[src/rtl/coin_pulse_conditioner_if.sv]
// rtl/coin_pulse_conditioner_if.sv - coin sensor inputs and clean coin pulse outputs
interface coin_pulse_conditioner_if;
  logic raw_n;
  logic raw_d;
  logic raw_q;
  logic accept_en;
  logic clear_err;
  logic n_pulse;
  logic d_pulse;
  logic q_pulse;
  logic rejected;
  logic overflow;

  // Sensor side / stimulus: drives raw levels and control, observes pulses
  modport master (
    output raw_n, raw_d, raw_q, accept_en, clear_err,
    input  n_pulse, d_pulse, q_pulse, rejected, overflow
  );

  // Conditioner side
  modport slave (
    input  raw_n, raw_d, raw_q, accept_en, clear_err,
    output n_pulse, d_pulse, q_pulse, rejected, overflow
  );
endinterface

[src/rtl/coin_pulse_conditioner.sv]
// rtl/coin_pulse_conditioner.sv - sync, debounce, queue and serialise coin sensor pulses
module coin_pulse_conditioner #(
  parameter int SYNC_STAGES     = 2,
  parameter int DEBOUNCE_CYCLES = 4,
  parameter int GAP_CYCLES      = 1,
  parameter int PEND_W          = 2
) (
  input  logic                     clk,
  input  logic                     reset,
  coin_pulse_conditioner_if.slave  bus
);
  // Coin index: 0 = nickel, 1 = dime, 2 = quarter (higher index wins)
  localparam int CNT_W = (DEBOUNCE_CYCLES > 1) ? $clog2(DEBOUNCE_CYCLES) : 1;
  localparam int GAP_W = (GAP_CYCLES > 0) ? $clog2(GAP_CYCLES + 1) : 1;
  localparam logic [CNT_W-1:0]  DEB_LAST = CNT_W'(DEBOUNCE_CYCLES - 1);
  localparam logic [GAP_W-1:0]  GAP_LOAD = GAP_W'(GAP_CYCLES);
  localparam logic [PEND_W-1:0] PEND_MAX = {PEND_W{1'b1}};

  typedef enum logic [1:0] {IDLE, PULSE, GAP} state_t;

  logic [2:0] raw;
  assign raw = {bus.raw_q, bus.raw_d, bus.raw_n};

  logic [SYNC_STAGES-1:0] sync_q [3];
  logic [SYNC_STAGES-1:0] sync_d [3];
  logic [CNT_W-1:0]       cnt_q  [3];
  logic [CNT_W-1:0]       cnt_d  [3];
  logic [PEND_W-1:0]      pend_q [3];
  logic [PEND_W-1:0]      pend_d [3];
  logic [2:0]             deb_q, deb_d, deb_prev_q;
  logic [2:0]             pulse_q, pulse_d;
  logic                   rejected_q, rejected_d;
  logic                   overflow_q, overflow_d;
  state_t                 state_q, state_d;
  logic [GAP_W-1:0]       gap_cnt_q, gap_cnt_d;

  logic       any_pend, can_launch, launch;
  logic [2:0] dec;

  // Launch arbitration and serialising FSM: Q > D > N, fixed gap between pulses
  always_comb begin
    state_d   = state_q;
    gap_cnt_d = gap_cnt_q;
    dec       = 3'b000;
    any_pend  = (pend_q[0] != '0) | (pend_q[1] != '0) | (pend_q[2] != '0);
    can_launch = (state_q == IDLE) ||
                 (state_q == GAP && gap_cnt_q == GAP_W'(1)) ||
                 (state_q == PULSE && GAP_CYCLES == 0);
    launch = can_launch & any_pend;
    if (launch) begin
      if (pend_q[2] != '0)      dec = 3'b100;
      else if (pend_q[1] != '0) dec = 3'b010;
      else                      dec = 3'b001;
    end
    unique case (state_q)
      IDLE: begin
        if (launch) state_d = PULSE;
      end
      PULSE: begin
        if (GAP_CYCLES > 0) begin
          state_d   = GAP;
          gap_cnt_d = GAP_LOAD;
        end else if (launch) begin
          state_d = PULSE;
        end else begin
          state_d = IDLE;
        end
      end
      GAP: begin
        gap_cnt_d = gap_cnt_q - GAP_W'(1);
        if (gap_cnt_q == GAP_W'(1)) state_d = launch ? PULSE : IDLE;
      end
      default: state_d = IDLE;
    endcase
  end

  // Per-coin synchroniser, debounce, edge detect and pending-queue bookkeeping
  always_comb begin
    logic sync_out, rise, full, inc;
    rejected_d = 1'b0;
    overflow_d = overflow_q & ~bus.clear_err;
    deb_d      = deb_q;
    pulse_d    = dec;
    for (int i = 0; i < 3; i++) begin
      sync_d[i] = {sync_q[i][SYNC_STAGES-2:0], raw[i]};
      sync_out  = sync_q[i][SYNC_STAGES-1];
      cnt_d[i]  = '0;
      if (sync_out != deb_q[i]) begin
        if (cnt_q[i] == DEB_LAST) deb_d[i] = sync_out;
        else                      cnt_d[i] = cnt_q[i] + CNT_W'(1);
      end
      rise = deb_q[i] & ~deb_prev_q[i];
      // A counter being drained this cycle has room for the new coin
      full = (pend_q[i] == PEND_MAX) & ~dec[i];
      inc  = rise & bus.accept_en & ~full;
      if (rise & (~bus.accept_en | full)) rejected_d = 1'b1;
      if (rise & bus.accept_en & full)    overflow_d = 1'b1;
      pend_d[i] = pend_q[i];
      if (inc & ~dec[i])      pend_d[i] = pend_q[i] + PEND_W'(1);
      else if (~inc & dec[i]) pend_d[i] = pend_q[i] - PEND_W'(1);
    end
  end

  // State registers; asynchronous reset discards all queued coins
  always_ff @(posedge clk or posedge reset) begin
    if (reset) begin
      for (int i = 0; i < 3; i++) begin
        sync_q[i] <= '0;
        cnt_q[i]  <= '0;
        pend_q[i] <= '0;
      end
      deb_q      <= '0;
      deb_prev_q <= '0;
      pulse_q    <= '0;
      rejected_q <= 1'b0;
      overflow_q <= 1'b0;
      state_q    <= IDLE;
      gap_cnt_q  <= '0;
    end else begin
      for (int i = 0; i < 3; i++) begin
        sync_q[i] <= sync_d[i];
        cnt_q[i]  <= cnt_d[i];
        pend_q[i] <= pend_d[i];
      end
      deb_q      <= deb_d;
      deb_prev_q <= deb_q;
      pulse_q    <= pulse_d;
      rejected_q <= rejected_d;
      overflow_q <= overflow_d;
      state_q    <= state_d;
      gap_cnt_q  <= gap_cnt_d;
    end
  end

  assign bus.n_pulse  = pulse_q[0];
  assign bus.d_pulse  = pulse_q[1];
  assign bus.q_pulse  = pulse_q[2];
  assign bus.rejected = rejected_q;
  assign bus.overflow = overflow_q;
endmodule
[src/flat_wrapper.sv]
// flat-port wrapper written by rule: the top's interface ports become plain ports
module coin_pulse_conditioner_flat 
#(
  parameter int SYNC_STAGES     = 2,
  parameter int DEBOUNCE_CYCLES = 4,
  parameter int GAP_CYCLES      = 1,
  parameter int PEND_W          = 2
)
  (clk, reset, bus_raw_n, bus_raw_d, bus_raw_q, bus_accept_en, bus_clear_err, bus_n_pulse, bus_d_pulse, bus_q_pulse, bus_rejected, bus_overflow);
  coin_pulse_conditioner_if bus_i ();
  input  logic clk;
  input  logic reset;
  input wire logic [$bits(bus_i.raw_n)-1:0] bus_raw_n;
  input wire logic [$bits(bus_i.raw_d)-1:0] bus_raw_d;
  input wire logic [$bits(bus_i.raw_q)-1:0] bus_raw_q;
  input wire logic [$bits(bus_i.accept_en)-1:0] bus_accept_en;
  input wire logic [$bits(bus_i.clear_err)-1:0] bus_clear_err;
  output wire logic [$bits(bus_i.n_pulse)-1:0] bus_n_pulse;
  output wire logic [$bits(bus_i.d_pulse)-1:0] bus_d_pulse;
  output wire logic [$bits(bus_i.q_pulse)-1:0] bus_q_pulse;
  output wire logic [$bits(bus_i.rejected)-1:0] bus_rejected;
  output wire logic [$bits(bus_i.overflow)-1:0] bus_overflow;
  assign bus_i.raw_n = bus_raw_n;
  assign bus_i.raw_d = bus_raw_d;
  assign bus_i.raw_q = bus_raw_q;
  assign bus_i.accept_en = bus_accept_en;
  assign bus_i.clear_err = bus_clear_err;
  assign bus_n_pulse = bus_i.n_pulse;
  assign bus_d_pulse = bus_i.d_pulse;
  assign bus_q_pulse = bus_i.q_pulse;
  assign bus_rejected = bus_i.rejected;
  assign bus_overflow = bus_i.overflow;
  coin_pulse_conditioner #(.SYNC_STAGES(SYNC_STAGES), .DEBOUNCE_CYCLES(DEBOUNCE_CYCLES), .GAP_CYCLES(GAP_CYCLES), .PEND_W(PEND_W)) u_core (.clk(clk), .reset(reset), .bus(bus_i));
endmodule
[config.mk]
export PLATFORM = asap7
export DESIGN_NAME = coin_pulse_conditioner_flat
export DESIGN_NICKNAME = d
export VERILOG_FILES = /design/src/rtl/coin_pulse_conditioner_if.sv /design/src/rtl/coin_pulse_conditioner.sv /design/src/flat_wrapper.sv
export SDC_FILE = /design/constraint.sdc
export NUM_CORES = 1
export LEC_CHECK = 0
export ABC_AREA = 1
export BUFFER_PORTS_ARGS = -buffer_cell BUFx2_ASAP7_75t_R
export CAP_MARGIN = 30
export CORE_UTILIZATION = 50
export CORNER = BC
export DETAILED_ROUTE_END_ITERATION = 8
export PLACE_DENSITY = 0.71
export SYNTH_ARGS = -nofsm -noshare
export SYNTH_HDL_FRONTEND = slang
export SYNTH_SLANG_ARGS = --single-unit
export TNS_END_PERCENT = 20
[constraint.sdc]
# times in ps, capacitances in fF
create_clock -name clk -period 220 [get_ports clk]
set_input_delay 11 -clock clk [delete_from_list [all_inputs] [get_ports clk]]
set_output_delay 11 -clock clk [all_outputs]
set_load 5 [all_outputs]
==> summary.txt, run 1 <==
CTS
  • Clock tree from TritonCTS: built
  • Post-CTS sizing: 0
  • Clock root cell: BUFx2
  • Bufs on Longest Clock Path: 2
  • Clk sink count: 32
  • # H-tree levels: 2
  • CTS Buf Count: 5
  • Later-pin clock latency in the skew report: ~37 ps
  • Clock Pin Slew Worst Setup and Hold Paths: about 22 ps

STA
  • Clk_skew: 3.05 ps
  • Endpoints failing setup: 0
  • Fin. max-slew vios: 0
  • Minimum clock period: ~190 ps
  • RSZ-0062 raised after global routing: no
  • Slew @ Worst Pin: ~94 ps
  • Slew headroom: 0.707
  • Final setup TNS: 0 ps
  • Max Clk Rate: 5.31 GHz
  • Fraction of the cycle the final worst path needs: 0.856
  • Fin. Hold Viols: 0

GRT
  • GRT overflow: 0
  • First-pass GRT wire length: slightly above 600 µm
  • Vias in the first global route: ~1400
  • GRT Total Usage: 0.0606
  • Largest net degree at the start of global routing: 19

Placed design
  • Port Buf Inserts: 11
  • HPWL after detailed placement: between 200 and 300 µm
  • Routability cong.: ~0.49
  • Area after DPL: 27.7 µm²

Logic synthesis
  • Synth warn: 1
  • Synth area leader: DFFASRHQNx1
  • Register area share after synthesis: 0.502
  • Synthesized area: roughly 24 µm²
  • Seq cells post-synth: 32
  • Netlist cell types: 28
  • Synth area leaders: DFFASRHQNx1 50%, NAND2x1 6.2%, INVx1 4.9%
  • Top cell type's share of synthesized area: 0.502
  • Synthesized area per cell: about 0.15 µm²
  • Syn Inst Count: 160

Pwr
  • Clock power frac: 0.137
  • Leakage power: approximately 13 nW
  • Power per standard cell area: between 30000 and 40000 mW/mm²
  • Int Pwr: between 0.5 and 0.6 mW
  • Sw frac: 0.448
  • Peak supply drop: about 0.007 V
  • Flop pwr share: 0.376
  • Logic pwr share: 0.487
  • Sw power: roughly 0.47 mW

Run status
  • Status: completed

Routing
  • DRC: 0
  • Final wirelength: between 300 and 400 µm
  • Drt pass-1 iters: 3
  • Routed len/inst: 1.29 µm
  • Post-route ant nets: 0
  • Via density: 5.43
  • Via Count: between 1000 and 1500
  • Iteration-0 DRC Markers: 22

Worst setup path
  • Slowest CP cell: DFFASRHQNx1
  • Worst Path Max Fanout: 6
  • Worst path max stage delay: between 60 and 70 ps
  • Buf/Inv on CP: 2
  • CP arrival: 212 ps
  • Startpoint Class: register
  • Critical path required time: 244 ps
  • Critical path class: register to register
  • CP Capture Type: register
  • Critical-path cell list: NAND2x2 > INVx4 > NAND3x1 > NAND2x2 > INVx2 > OAI21x1 > NAND2x2
  • Reg2Reg Setup Slack: between 30 and 40 ps
  • Delay-heaviest family, CP: simple AND/OR/NAND/NOR gates
  • Most common cell on crit path: NAND2x2

Floorplanning
  • Number of primary I/O pins: 12
  • Num rows: 25
  • Die W: about 9.0 µm
  • Chip Height: slightly below 9 µm
  • Die area: ~80 µm²
  • Initial Util: 0.518
  • Core box area: approximately 47 µm²

Final layout
  • Layout fillers: roughly 250
  • Antenna cells: 0
  • Share of cells above drive strength 1: 0.308
  • Most frequent cells in the layout: 32 x DFFASRHQNx1, 32 x TIEHIx1, 29 x BUFx2
  • Fin area: slightly below 30 µm²
  • P&R area growth vs syn: 21.1%
  • Final nets: about 230
  • Core Util, Final: 0.628

Flow run
  • # Max-Cap Violations: 0

Min path
  • Worst Hold Class: primary input to asynchronous set/reset pin
worst register-to-register path, stage delays in order, from the launching register on:
cell and delay [ps]:
DFFASRHQNx1 66, NAND2x2 33, INVx4 11, NAND3x1 21, NAND2x2 14, INVx2 10, OAI21x1 10, NAND2x2 10
power by group through the flow:
stage / combinational [mW] / clock [mW] / sequential, mW
4_1_cts: 0.516 / 0.147 / 0.398
3_3_place_gp: 0.500 / 0 / 0.400
2_1_floorplan: 0.476 / 0 / 0.388
5_1_grt: 0.536 / 0.154 / 0.404
3_5_place_dp: 0.509 / 0 / 0.404
6_report: 0.514 / 0.145 / 0.397
cells in the mapped netlist (all sizes together):
cell type,instances
AOI211,1
AOI21,5
AND4,2
NOR3,4
AO21,7
BUF,2
OR2,4
AND2,6
AND3,5
OAI22,2
DFFASRHQN,32
INV,35
NAND3,6
AOI22,1
OA21,4
TIEHI,1
OAI21,7
NAND2,24
OR4,1
XNOR2,3
NOR2,8
cells by family (layout without fill, tap and decap cells):
family | after synthesis | after routing | synth area share
AO/OA/AOI/OAI | 27 | 27 | 0.125
XOR/XNOR | 3 | 3 | 0.0199
buffers and inverters | 37 | 67 | 0.0790
flip-flops | 32 | 32 | 0.502
other | 1 | 32 | 0.00181
AND/OR/NAND/NOR | 60 | 60 | 0.272
sequential cells by signal (all words and copies together), names as in the netlist:
name and flops:
u_core.gap_cnt_q 1, u_core.bus.overflow 1, u_core.state_q 2, u_core.deb_prev_q 3
u_core.cnt_q 6, u_core.sync_q 3, u_core.bus.rejected 1, u_core.pulse_q 3
u_core.deb_q 3, u_core.pend_q 6, u_core.sync_d 3
routing by layer:
metal | wire [µm] | vias up | global-route usage | share of wire
M1 | - | 581 | - | -
M2 | 122 | 832 | 0.113 | 0.35
M3 | 196 | 45 | 0.135 | 0.56
M4 | 22 | 13 | 0.0252 | 0.063
M5 | 9 | 0 | 0.0203 | 0.026
M6 | 0 | 0 | 0 | 0
M7 | 0 | - | 0 | 0
worst paths after layout:
kind / startpoint / end / depth (start not counted)
max: u_core.pend_q[0]$_DFFE_PP0P_ / u_core.pend_q[4]$_DFFE_PP0P_ / 7
min: reset / u_core.sync_d[5]$_DFF_PP0_ / 3
max reg2reg: u_core.pend_q[0]$_DFFE_PP0P_ / u_core.pend_q[4]$_DFFE_PP0P_ / 7
min reg2reg: u_core.sync_d[1]$_DFF_PP0_ / u_core.sync_q[1]$_DFF_PP0_ / 1
max in group asynchronous: reset / u_core.pulse_q[1]$_DFF_PP0_ / 4
min in group clk: bus_accept_en / u_core.bus.rejected$_DFF_PP0_ / 4
stage by stage:
stage,hold slack [ps],total power [mW],worst slack [ps],std cells
2_1_floorplan,1.03,0.864,53.8,191
6_report,1.66,1.06,31.8,271
3_5_place_dp,12.1,0.913,35.7,251
5_1_grt,1.08,1.09,27.0,271
3_3_place_gp,12.0,0.900,39.4,251
4_1_cts,1.97,1.06,32.4,271
final cells by class:
type,instances,area (µm²),area share
clock buffers,7,0.671,0.0229
clock inverters,1,0.0729,0.00249
inverters,35,1.69,0.0578
multi-input cells,90,10.1,0.345
flip-flops and latches,32,12.1,0.414
well taps,50,1.46,0.0498
tie cells,32,1.40,0.0478
repair buffers,24,1.76,0.0603
what timing repair did:
item	CTS	global route
hold endpoints to repair	18	0
hold buffers	12	0
setup buffers	0	0
Note: power is estimated with default switching activity, not from simulation.
==> run 2, diff against run 1 <==
PLACE_DENSITY = 0.73   (was 0.71)
clock period = 150 ps   (was 220 ps; I/O delays follow)
==> run 2 against run 1 <==
Against the previous run: the run now ends with negative setup slack unresolved; largest power group unchanged; final area grew 10%; setup slack lost 46 ps; critical path type unchanged; maximum frequency grew 15%; die area is the same.
==> summary.txt, run 2 (synthesis gave the netlist of run 1 again) <==
Floorplanning
  • Number of primary I/O pins: 12 (unchanged)
  • Num rows: 25 (unchanged)
  • Die W: 8.95 µm (unchanged)
  • Initial Util: 0.518 (unchanged)
  • Die area: 80.2 µm² (unchanged)
  • Core box area: 46.7 µm² (unchanged)
  • Chip Height: 8.95 µm (unchanged)

Routing
  • Iteration-0 DRC Markers: 16 (-27%)
  • Drt pass-1 iters: 2 (-1)
  • DRC: 0 (unchanged)
  • Final wirelength: 382 µm (+9.1%)
  • Routed len/inst: 1.26 µm (-2.7%)
  • Post-route ant nets: 0 (unchanged)
  • Via density: 5.27 (-2.9%)
  • Via Count: 1603 (+9.0%)

STA
  • Clk_skew: 3.30 ps (+0.251 ps)
  • Fin. Hold Viols: 0 (unchanged)
  • Fin. max-slew vios: 0 (unchanged)
  • Setup ws final: -13.9 ps (-45.7 ps)
  • Max Clk Rate: 6.10 GHz (+15%)
  • Fraction of the cycle the final worst path needs: 1.09 (+0.237)
  • RSZ-0062 raised after global routing: yes
  • Slew @ Worst Pin: 68.2 ps (-25.4 ps)
  • Endpoints failing setup: 7 (+7)
  • Slew headroom: 0.787 (+0.0795)
  • Final setup TNS: -80.1 ps (-80.1 ps)
  • Minimum clock period: 164 ps (-24.3 ps)

Worst setup path
  • Startpoint Class: register
  • Worst Path Max Fanout: 4 (-2)
  • RR Endpoint: u_core.pend_q[0]$_DFFE_PP0P_
  • Worst setup endpoint: u_core.pend_q[0]$_DFFE_PP0P_
  • Critical-path cell list: INVx2 > AOI21x1 > BUFx6f > NAND2x2 > AO21x1 > INVx1 > OAI21x1 > NAND2x2
  • CP arrival: 190 ps (-22 ps)
  • Worst path max stage delay: 49 ps (-17 ps)
  • Slowest CP cell: DFFASRHQNx1
  • Critical path required time: 176 ps (-68 ps)
  • Reg2reg start: u_core.state_q[1]$_DFFE_PP0P_
  • Crit. Startpoint: u_core.state_q[1]$_DFFE_PP0P_
  • CP Capture Type: register
  • Most common cell on crit path: NAND2x2
  • Reg2Reg Setup Slack: -14 ps (-46 ps)
  • Reg2Reg Depth: 8 (+1)
  • Critical path class: register to register

GRT
  • Largest net degree at the start of global routing: 33 (+14)
  • Gr busiest metal: M3
  • M4 Use GR: 0.0241 (-0.00105)
  • Vias in the first global route: 1650 (+15%)
  • Grt M2 use: 0.127 (+0.0133)
  • GRT overflow: 0 (unchanged)
  • M3 Track Usage GR: 0.153 (+0.0182)
  • GRT Total Usage: 0.0672 (+0.00656)
  • First-pass GRT wire length: 682 µm (+12%)

CTS
  • Bufs on Longest Clock Path: 2 (unchanged)
  • Clock Pin Slew Worst Setup and Hold Paths: 24 ps (about the same)
  • Post-CTS sizing: 0 (unchanged)
  • # H-tree levels: 2 (unchanged)
  • Clk sink count: 32 (unchanged)
  • Later-pin clock latency in the skew report: 38 ps (about the same)
  • Clock root cell: BUFx2
  • CTS Buf Count: 5 (unchanged)
  • Clock tree from TritonCTS: built

Placed design
  • Routability cong.: 0.531 (+7.6%)
  • HPWL after detailed placement: 297 µm (+9.9%)
  • Port Buf Inserts: 11 (unchanged)
  • Setup WS pre-CTS: -14.7 ps (-50.4 ps)

Final layout
  • FF/Latch Area: 12.1 µm² (unchanged)
  • Share of cells above drive strength 1: 0.402 (+0.0939)
  • Multi-input gate area: 10.1 µm² (+0.58%)
  • Antenna cells: 0 (unchanged)
  • Most frequent cells in the layout: 32 x BUFx2, 32 x DFFASRHQNx1, 32 x TIEHIx1
  • Layout fillers: 239 (-4.8%)
  • Largest registers: u_core.cnt_q: 6 flops, u_core.pend_q: 6 flops
  • Final nets: 260 (+15%)
  • P&R area growth vs syn: 33.4%

Pwr
  • Leakage power: 15.6 nW (+20%)
  • Peak supply drop: 0.00961 V (+39%)
  • Power per standard cell area: 55500 mW/mm² (+54%)

Run status
  • Status: finished with violations
  • Failing checks: negative setup slack

Flow run
  • # Max-Cap Violations: 0 (unchanged)

Min path
  • Worst Hold Class: primary input to asynchronous set/reset pin
==> run 2: area by class of cell <==
class	instances	area share
Multi-Input combinational cell	90	0.315
Tap cell	50	0.0452
Tie cell	32	0.0434
Timing Repair Buffer	57	0.144
Sequential cell	32	0.376
Clock inverter	2	0.00498
Inverter	35	0.0525
Clock buffer	6	0.0185
==> run 2: through the flow <==
stage / hold slack (ps) / std cells / utilization / total power [mW] / cell area, µm²
2_1_floorplan: -2.47 / 191 / - / 1.27 / 25.6
3_3_place_gp: 8.64 / 277 / 0.643 / 1.52 / 30.0
3_5_place_dp: 8.61 / 277 / 0.643 / 1.53 / 30.0
4_1_cts: 0.328 / 301 / 0.686 / 1.79 / 32.0
5_1_grt: 3.54 / 304 / 0.691 / 1.85 / 32.2
6_report: 2.51 / 304 / 0.691 / 1.79 / 32.2
==> run 2: critical path, delay by kind of cell, from the launching register on <==
kind / cells / cell delay, ps
compound gates: 3 / 51
buf+inv: 3 / 35
flops: 1 / 49
simple gates: 2 / 16
==> run 2: worst min path at each step <==
stage,slack (ps),end,cells after the start
6_report,3,u_core.cnt_q[3]$_DFF_PP0_,4
5_1_grt,4,u_core.cnt_q[2]$_DFF_PP0_,4
3_3_place_gp,9,u_core.sync_d[1]$_DFF_PP0_,1
3_5_place_dp,9,u_core.sync_d[5]$_DFF_PP0_,1
4_1_cts,0.3,u_core.sync_d[3]$_DFF_PP0_,4
2_1_floorplan,-2,u_core.sync_d[1]$_DFF_PP0_,0
==> run 2: repair_timing <==
action	CTS	global route
setup endpoints to repair	7	8
endpoints found under the hold margin	37	3
hold buffers	13	3
setup buffers	3	0
pin swaps	6	2
==> run 2: power by group <==
part / switching (mW) / internal (mW) / leakage (nW)
combinational: 0.556 / 0.475 / 11.5
sequential: 0.0806 / 0.458 / 3.63
clock: 0.120 / 0.0978 / 0.560
total: 0.757 / 1.03 / 15.6
==> run 2: per-layer routing <==
metal / wire, µm / share of wire
M3: 218 / 0.57
M7: 0 / 0
M2: 130 / 0.34
M6: 0 / 0
M4: 25 / 0.065
M5: 7 / 0.018
==> run 3, diff against run 2 <==
ABC_AREA = not set   (was 1)
CORE_MARGIN = 1.5   (was not set)
PLACE_DENSITY = 0.74   (was 0.73)
clock period = 135 ps   (was 150 ps; I/O delays follow)
==> run 3 against run 2 <==
Against the previous run: the run still ends with negative setup slack unresolved; clock skew shrank 0.24 ps; global-route usage shrank 1.3 points; sequential power grew 2%; setup slack lost 26 ps; critical path depth shrank 3; flip-flop and latch count is the same; via count shrank 6.1%; final area shrank 6.1%; non-clock buffer count grew 4.
==> summary.txt, run 3 <==
Final layout
  • Core Util, Final: 0.704 (+0.0127)
  • Multi-input gate area: 8.65 µm² (-15%)
  • Largest registers: u_core.cnt_q: 6 flops, u_core.pend_q: 6 flops
  • Final nets: 240 (-7.7%)
  • Share of cells above drive strength 1: 0.468 (+0.0662)
  • Most frequent cells in the layout: 35 x BUFx3, 32 x BUFx2, 32 x DFFASRHQNx1, 32 x TIEHIx1, 22 x INVx1
  • P&R area growth vs syn: 36.2%
  • Most common cell after layout, fill and taps aside: BUFx3
  • FF/Latch Area: 12.1 µm² (unchanged)
  • Layout fillers: 223 (-6.7%)
  • Antenna cells: 0 (unchanged)

Worst setup path
  • RR Endpoint: u_core.bus.overflow$_DFF_PP0_
  • Worst Path Max Fanout: 2 (-2)
  • Reg2reg start: u_core.pend_q[2]$_DFFE_PP0P_
  • Critical-path cell list: AND4x2 > OA211x2 > OR5x1 > OA211x2 > OAI22x1
  • Reg2Reg Setup Slack: -40 ps (-26 ps)
  • Buf/Inv on CP: 0 (-3)
  • Slowest CP cell: DFFASRHQNx1
  • Levels on crit path: 5 (-3)
  • Delay-heaviest family, CP: compound AO/OA/AOI/OAI gates
  • Most common cell on crit path: OA211x2
  • Worst path max stage delay: 46 ps (-3 ps)
  • Reg2Reg Depth: 5 (-3)
  • CP Capture Type: register
  • CP arrival: 197 ps (+7 ps)
  • Critical path class: register to register
  • Startpoint Class: register
  • Critical path required time: 157 ps (-19 ps)
  • Crit. Startpoint: u_core.pend_q[2]$_DFFE_PP0P_
  • Worst setup endpoint: u_core.bus.overflow$_DFF_PP0_

Logic synthesis
  • Synth area leader: DFFASRHQNx1
  • FFs w/ async S/R, synth: 1.00 (unchanged)
  • Synth warn: 1 (unchanged)
  • Synthesized area: 22.2 µm² (-8.0%)
  • Main synth FF type: DFFASRHQNx1
  • Top cell type's share of synthesized area: 0.546 (+0.0438)
  • Top cell types by occurrence after synthesis: 32 x DFFASRHQNx1, 24 x INVx1, 9 x NOR2x1, 8 x AND2x2, 8 x OA21x2
  • Register area share after synthesis: 0.546 (+0.0438)
  • Synth area leaders: DFFASRHQNx1 55%, INVx1 4.7%, XOR2x2 4.3%
  • Synthesized area per cell: 0.161 µm² (+6.6%)
  • Most frequent cell after synthesis: DFFASRHQNx1
  • Syn Inst Count: 138 (-14%)
  • Seq cells post-synth: 32 (unchanged)
  • Netlist cell types: 27 (-3.6%)

CTS
  • Bufs on Longest Clock Path: 2 (unchanged)
  • # H-tree levels: 2 (unchanged)
  • Clock Pin Slew Worst Setup and Hold Paths: 21 ps (-3 ps)
  • CTS Buf Count: 5 (unchanged)
  • Later-pin clock latency in the skew report: 37 ps (-2 ps)
  • Clock root cell: BUFx2
  • Clock tree from TritonCTS: built
  • Clk sink count: 32 (unchanged)

GRT
  • Vias in the first global route: 1501 (-9.0%)
  • GRT overflow: 0 (unchanged)
  • Largest net degree at the start of global routing: 33 (unchanged)
  • First-pass GRT wire length: 632 µm (-7.3%)
  • GRT Total Usage: 0.0543 (-0.0129)

STA
  • Clk_skew: 3.05 ps (-0.244 ps)
  • Final hold slack: 2.49 ps (-0.0204 ps)
  • Fraction of the cycle the final worst path needs: 1.29 (+0.201)
  • Setup ws final: -39.7 ps (-25.8 ps)
  • Slew headroom: 0.775 (-0.0114)
  • Minimum clock period: 175 ps (+10.8 ps)
  • Slew @ Worst Pin: 71.9 ps (+3.66 ps)
  • Endpoints failing setup: 10 (+3)
  • RSZ-0062 raised after global routing: yes
  • Max Clk Rate: 5.72 GHz (-6.2%)
  • Fin. max-slew vios: 0 (unchanged)
  • Fin. Hold Viols: 0 (unchanged)

Routing
  • Routed len/inst: 1.32 µm (+4.8%)
  • Final wirelength: 370 µm (-3.1%)
  • Iteration-0 DRC Markers: 22 (+6)
  • Drt pass-1 iters: 2 (unchanged)
  • Via Count: 1505 (-6.1%)
  • Via density: 5.36 (+1.6%)
  • DRC: 0 (unchanged)
  • Post-route ant nets: 0 (unchanged)

Placed design
  • HPWL after detailed placement: 277 µm (-6.8%)
  • Routability cong.: 0.526 (-0.96%)
  • Setup WS pre-CTS: -39.2 ps (-24.5 ps)
  • Port Buf Inserts: 11 (unchanged)

Run status
  • Status: finished with violations
  • Failing checks: negative setup slack

Min path
  • Worst Hold Class: primary input to register

Pwr
  • Leakage power: 15.1 nW (-3.2%)
  • Peak supply drop: 0.0121 V (+26%)
  • Power per standard cell area: 57800 mW/mm² (+4.1%)

Floorplanning
  • Die area: 93.5 µm² (+17%)
  • Initial Util: 0.517 (-0.00152)
  • Chip Height: 9.67 µm (+8.0%)
  • Die W: 9.67 µm (+8.0%)
  • Number of primary I/O pins: 12 (unchanged)
  • Core box area: 43.0 µm² (-7.7%)
  • Num rows: 24 (-4.0%)

Flow run
  • # Max-Cap Violations: 0 (unchanged)
-- run 3: changes by cell type in the layout (fill, tap and decap cells not counted), moves of 6 or more --
cell     change
NAND2x1     -12
NAND2x2      -7
OAI21x1      -7
BUFx3        +6
NAND3x1      -6
XOR2x2       +6
-- run 3: timing repair --
item / in CTS / in global routing
resized for setup: 6 / 0
setup endpoints to repair: 11 / 10
endpoints found under the hold margin: 36 / 1
hold buffers: 14 / 1
pin swaps: 7 / 2
setup buffers: 5 / 1
-- run 3: power by group --
group / total (mW) / internal, mW / switching (mW)
clock: 0.221 / 0.109 / 0.113
sequential: 0.551 / 0.467 / 0.0836
combinational: 0.977 / 0.553 / 0.424
-- run 3: area by class of cell --
cell class                 count  share of cell area
sequential                    32               0.401
multi-input combinational     77               0.286
timing repair buffer          61               0.164
tap                           48              0.0462
tie                           32              0.0462
inverter                      24              0.0356
clock buffer                   7              0.0221
-- run 3: routing by layer --
metal	global-route usage	routed length [µm]	vias up
M1	-	-	605
M5	0.0164	10	0
M2	0.101	124	831
M4	0.0230	25	14
M7	0	0	-
M3	0.122	210	55
M6	0	0	0
-- run 3: how the worst min path moves through the flow --
stage                         start                          to  slack (ps)  cells past startpoint
after CTS                 bus_raw_n  u_core.sync_d[5]$_DFF_PP0_           1                      4
after detailed placement  bus_raw_n  u_core.sync_d[5]$_DFF_PP0_           8                      1
after global placement    bus_raw_n  u_core.sync_d[5]$_DFF_PP0_           8                      1
after floorplan           bus_raw_q  u_core.sync_d[1]$_DFF_PP0_          -3                      0
after global routing      bus_raw_n  u_core.sync_d[5]$_DFF_PP0_         0.7                      4
final                     bus_raw_n  u_core.sync_d[5]$_DFF_PP0_           2                      4
-- run 3: worst min-delay path, delay by kind of cell --
kind,cells,cell delay [ps]
buffers and inverters,4,46
-- run 3: per-stage QoR --
stage | instance area, µm² | total power, mW | instances | setup TNS (ps)
6_report | 30.3 | 1.75 | 281 | -194
5_1_grt | 30.3 | 1.81 | 281 | -230
4_1_cts | 30.1 | 1.74 | 279 | -179
3_5_place_dp | 27.8 | 1.46 | 253 | -219
3_3_place_gp | 27.8 | 1.44 | 253 | -198
2_1_floorplan | 23.6 | 1.24 | 169 | -269
-- run 3: cell families after synthesis --
logic type,after synthesis,share of synthesized area
other,1,0.00197
AO/OA/AOI/OAI,30,0.159
AND/OR/NAND/NOR,38,0.159
XOR/XNOR,9,0.0649
buffers and inverters,28,0.0702
flip-flops,32,0.546
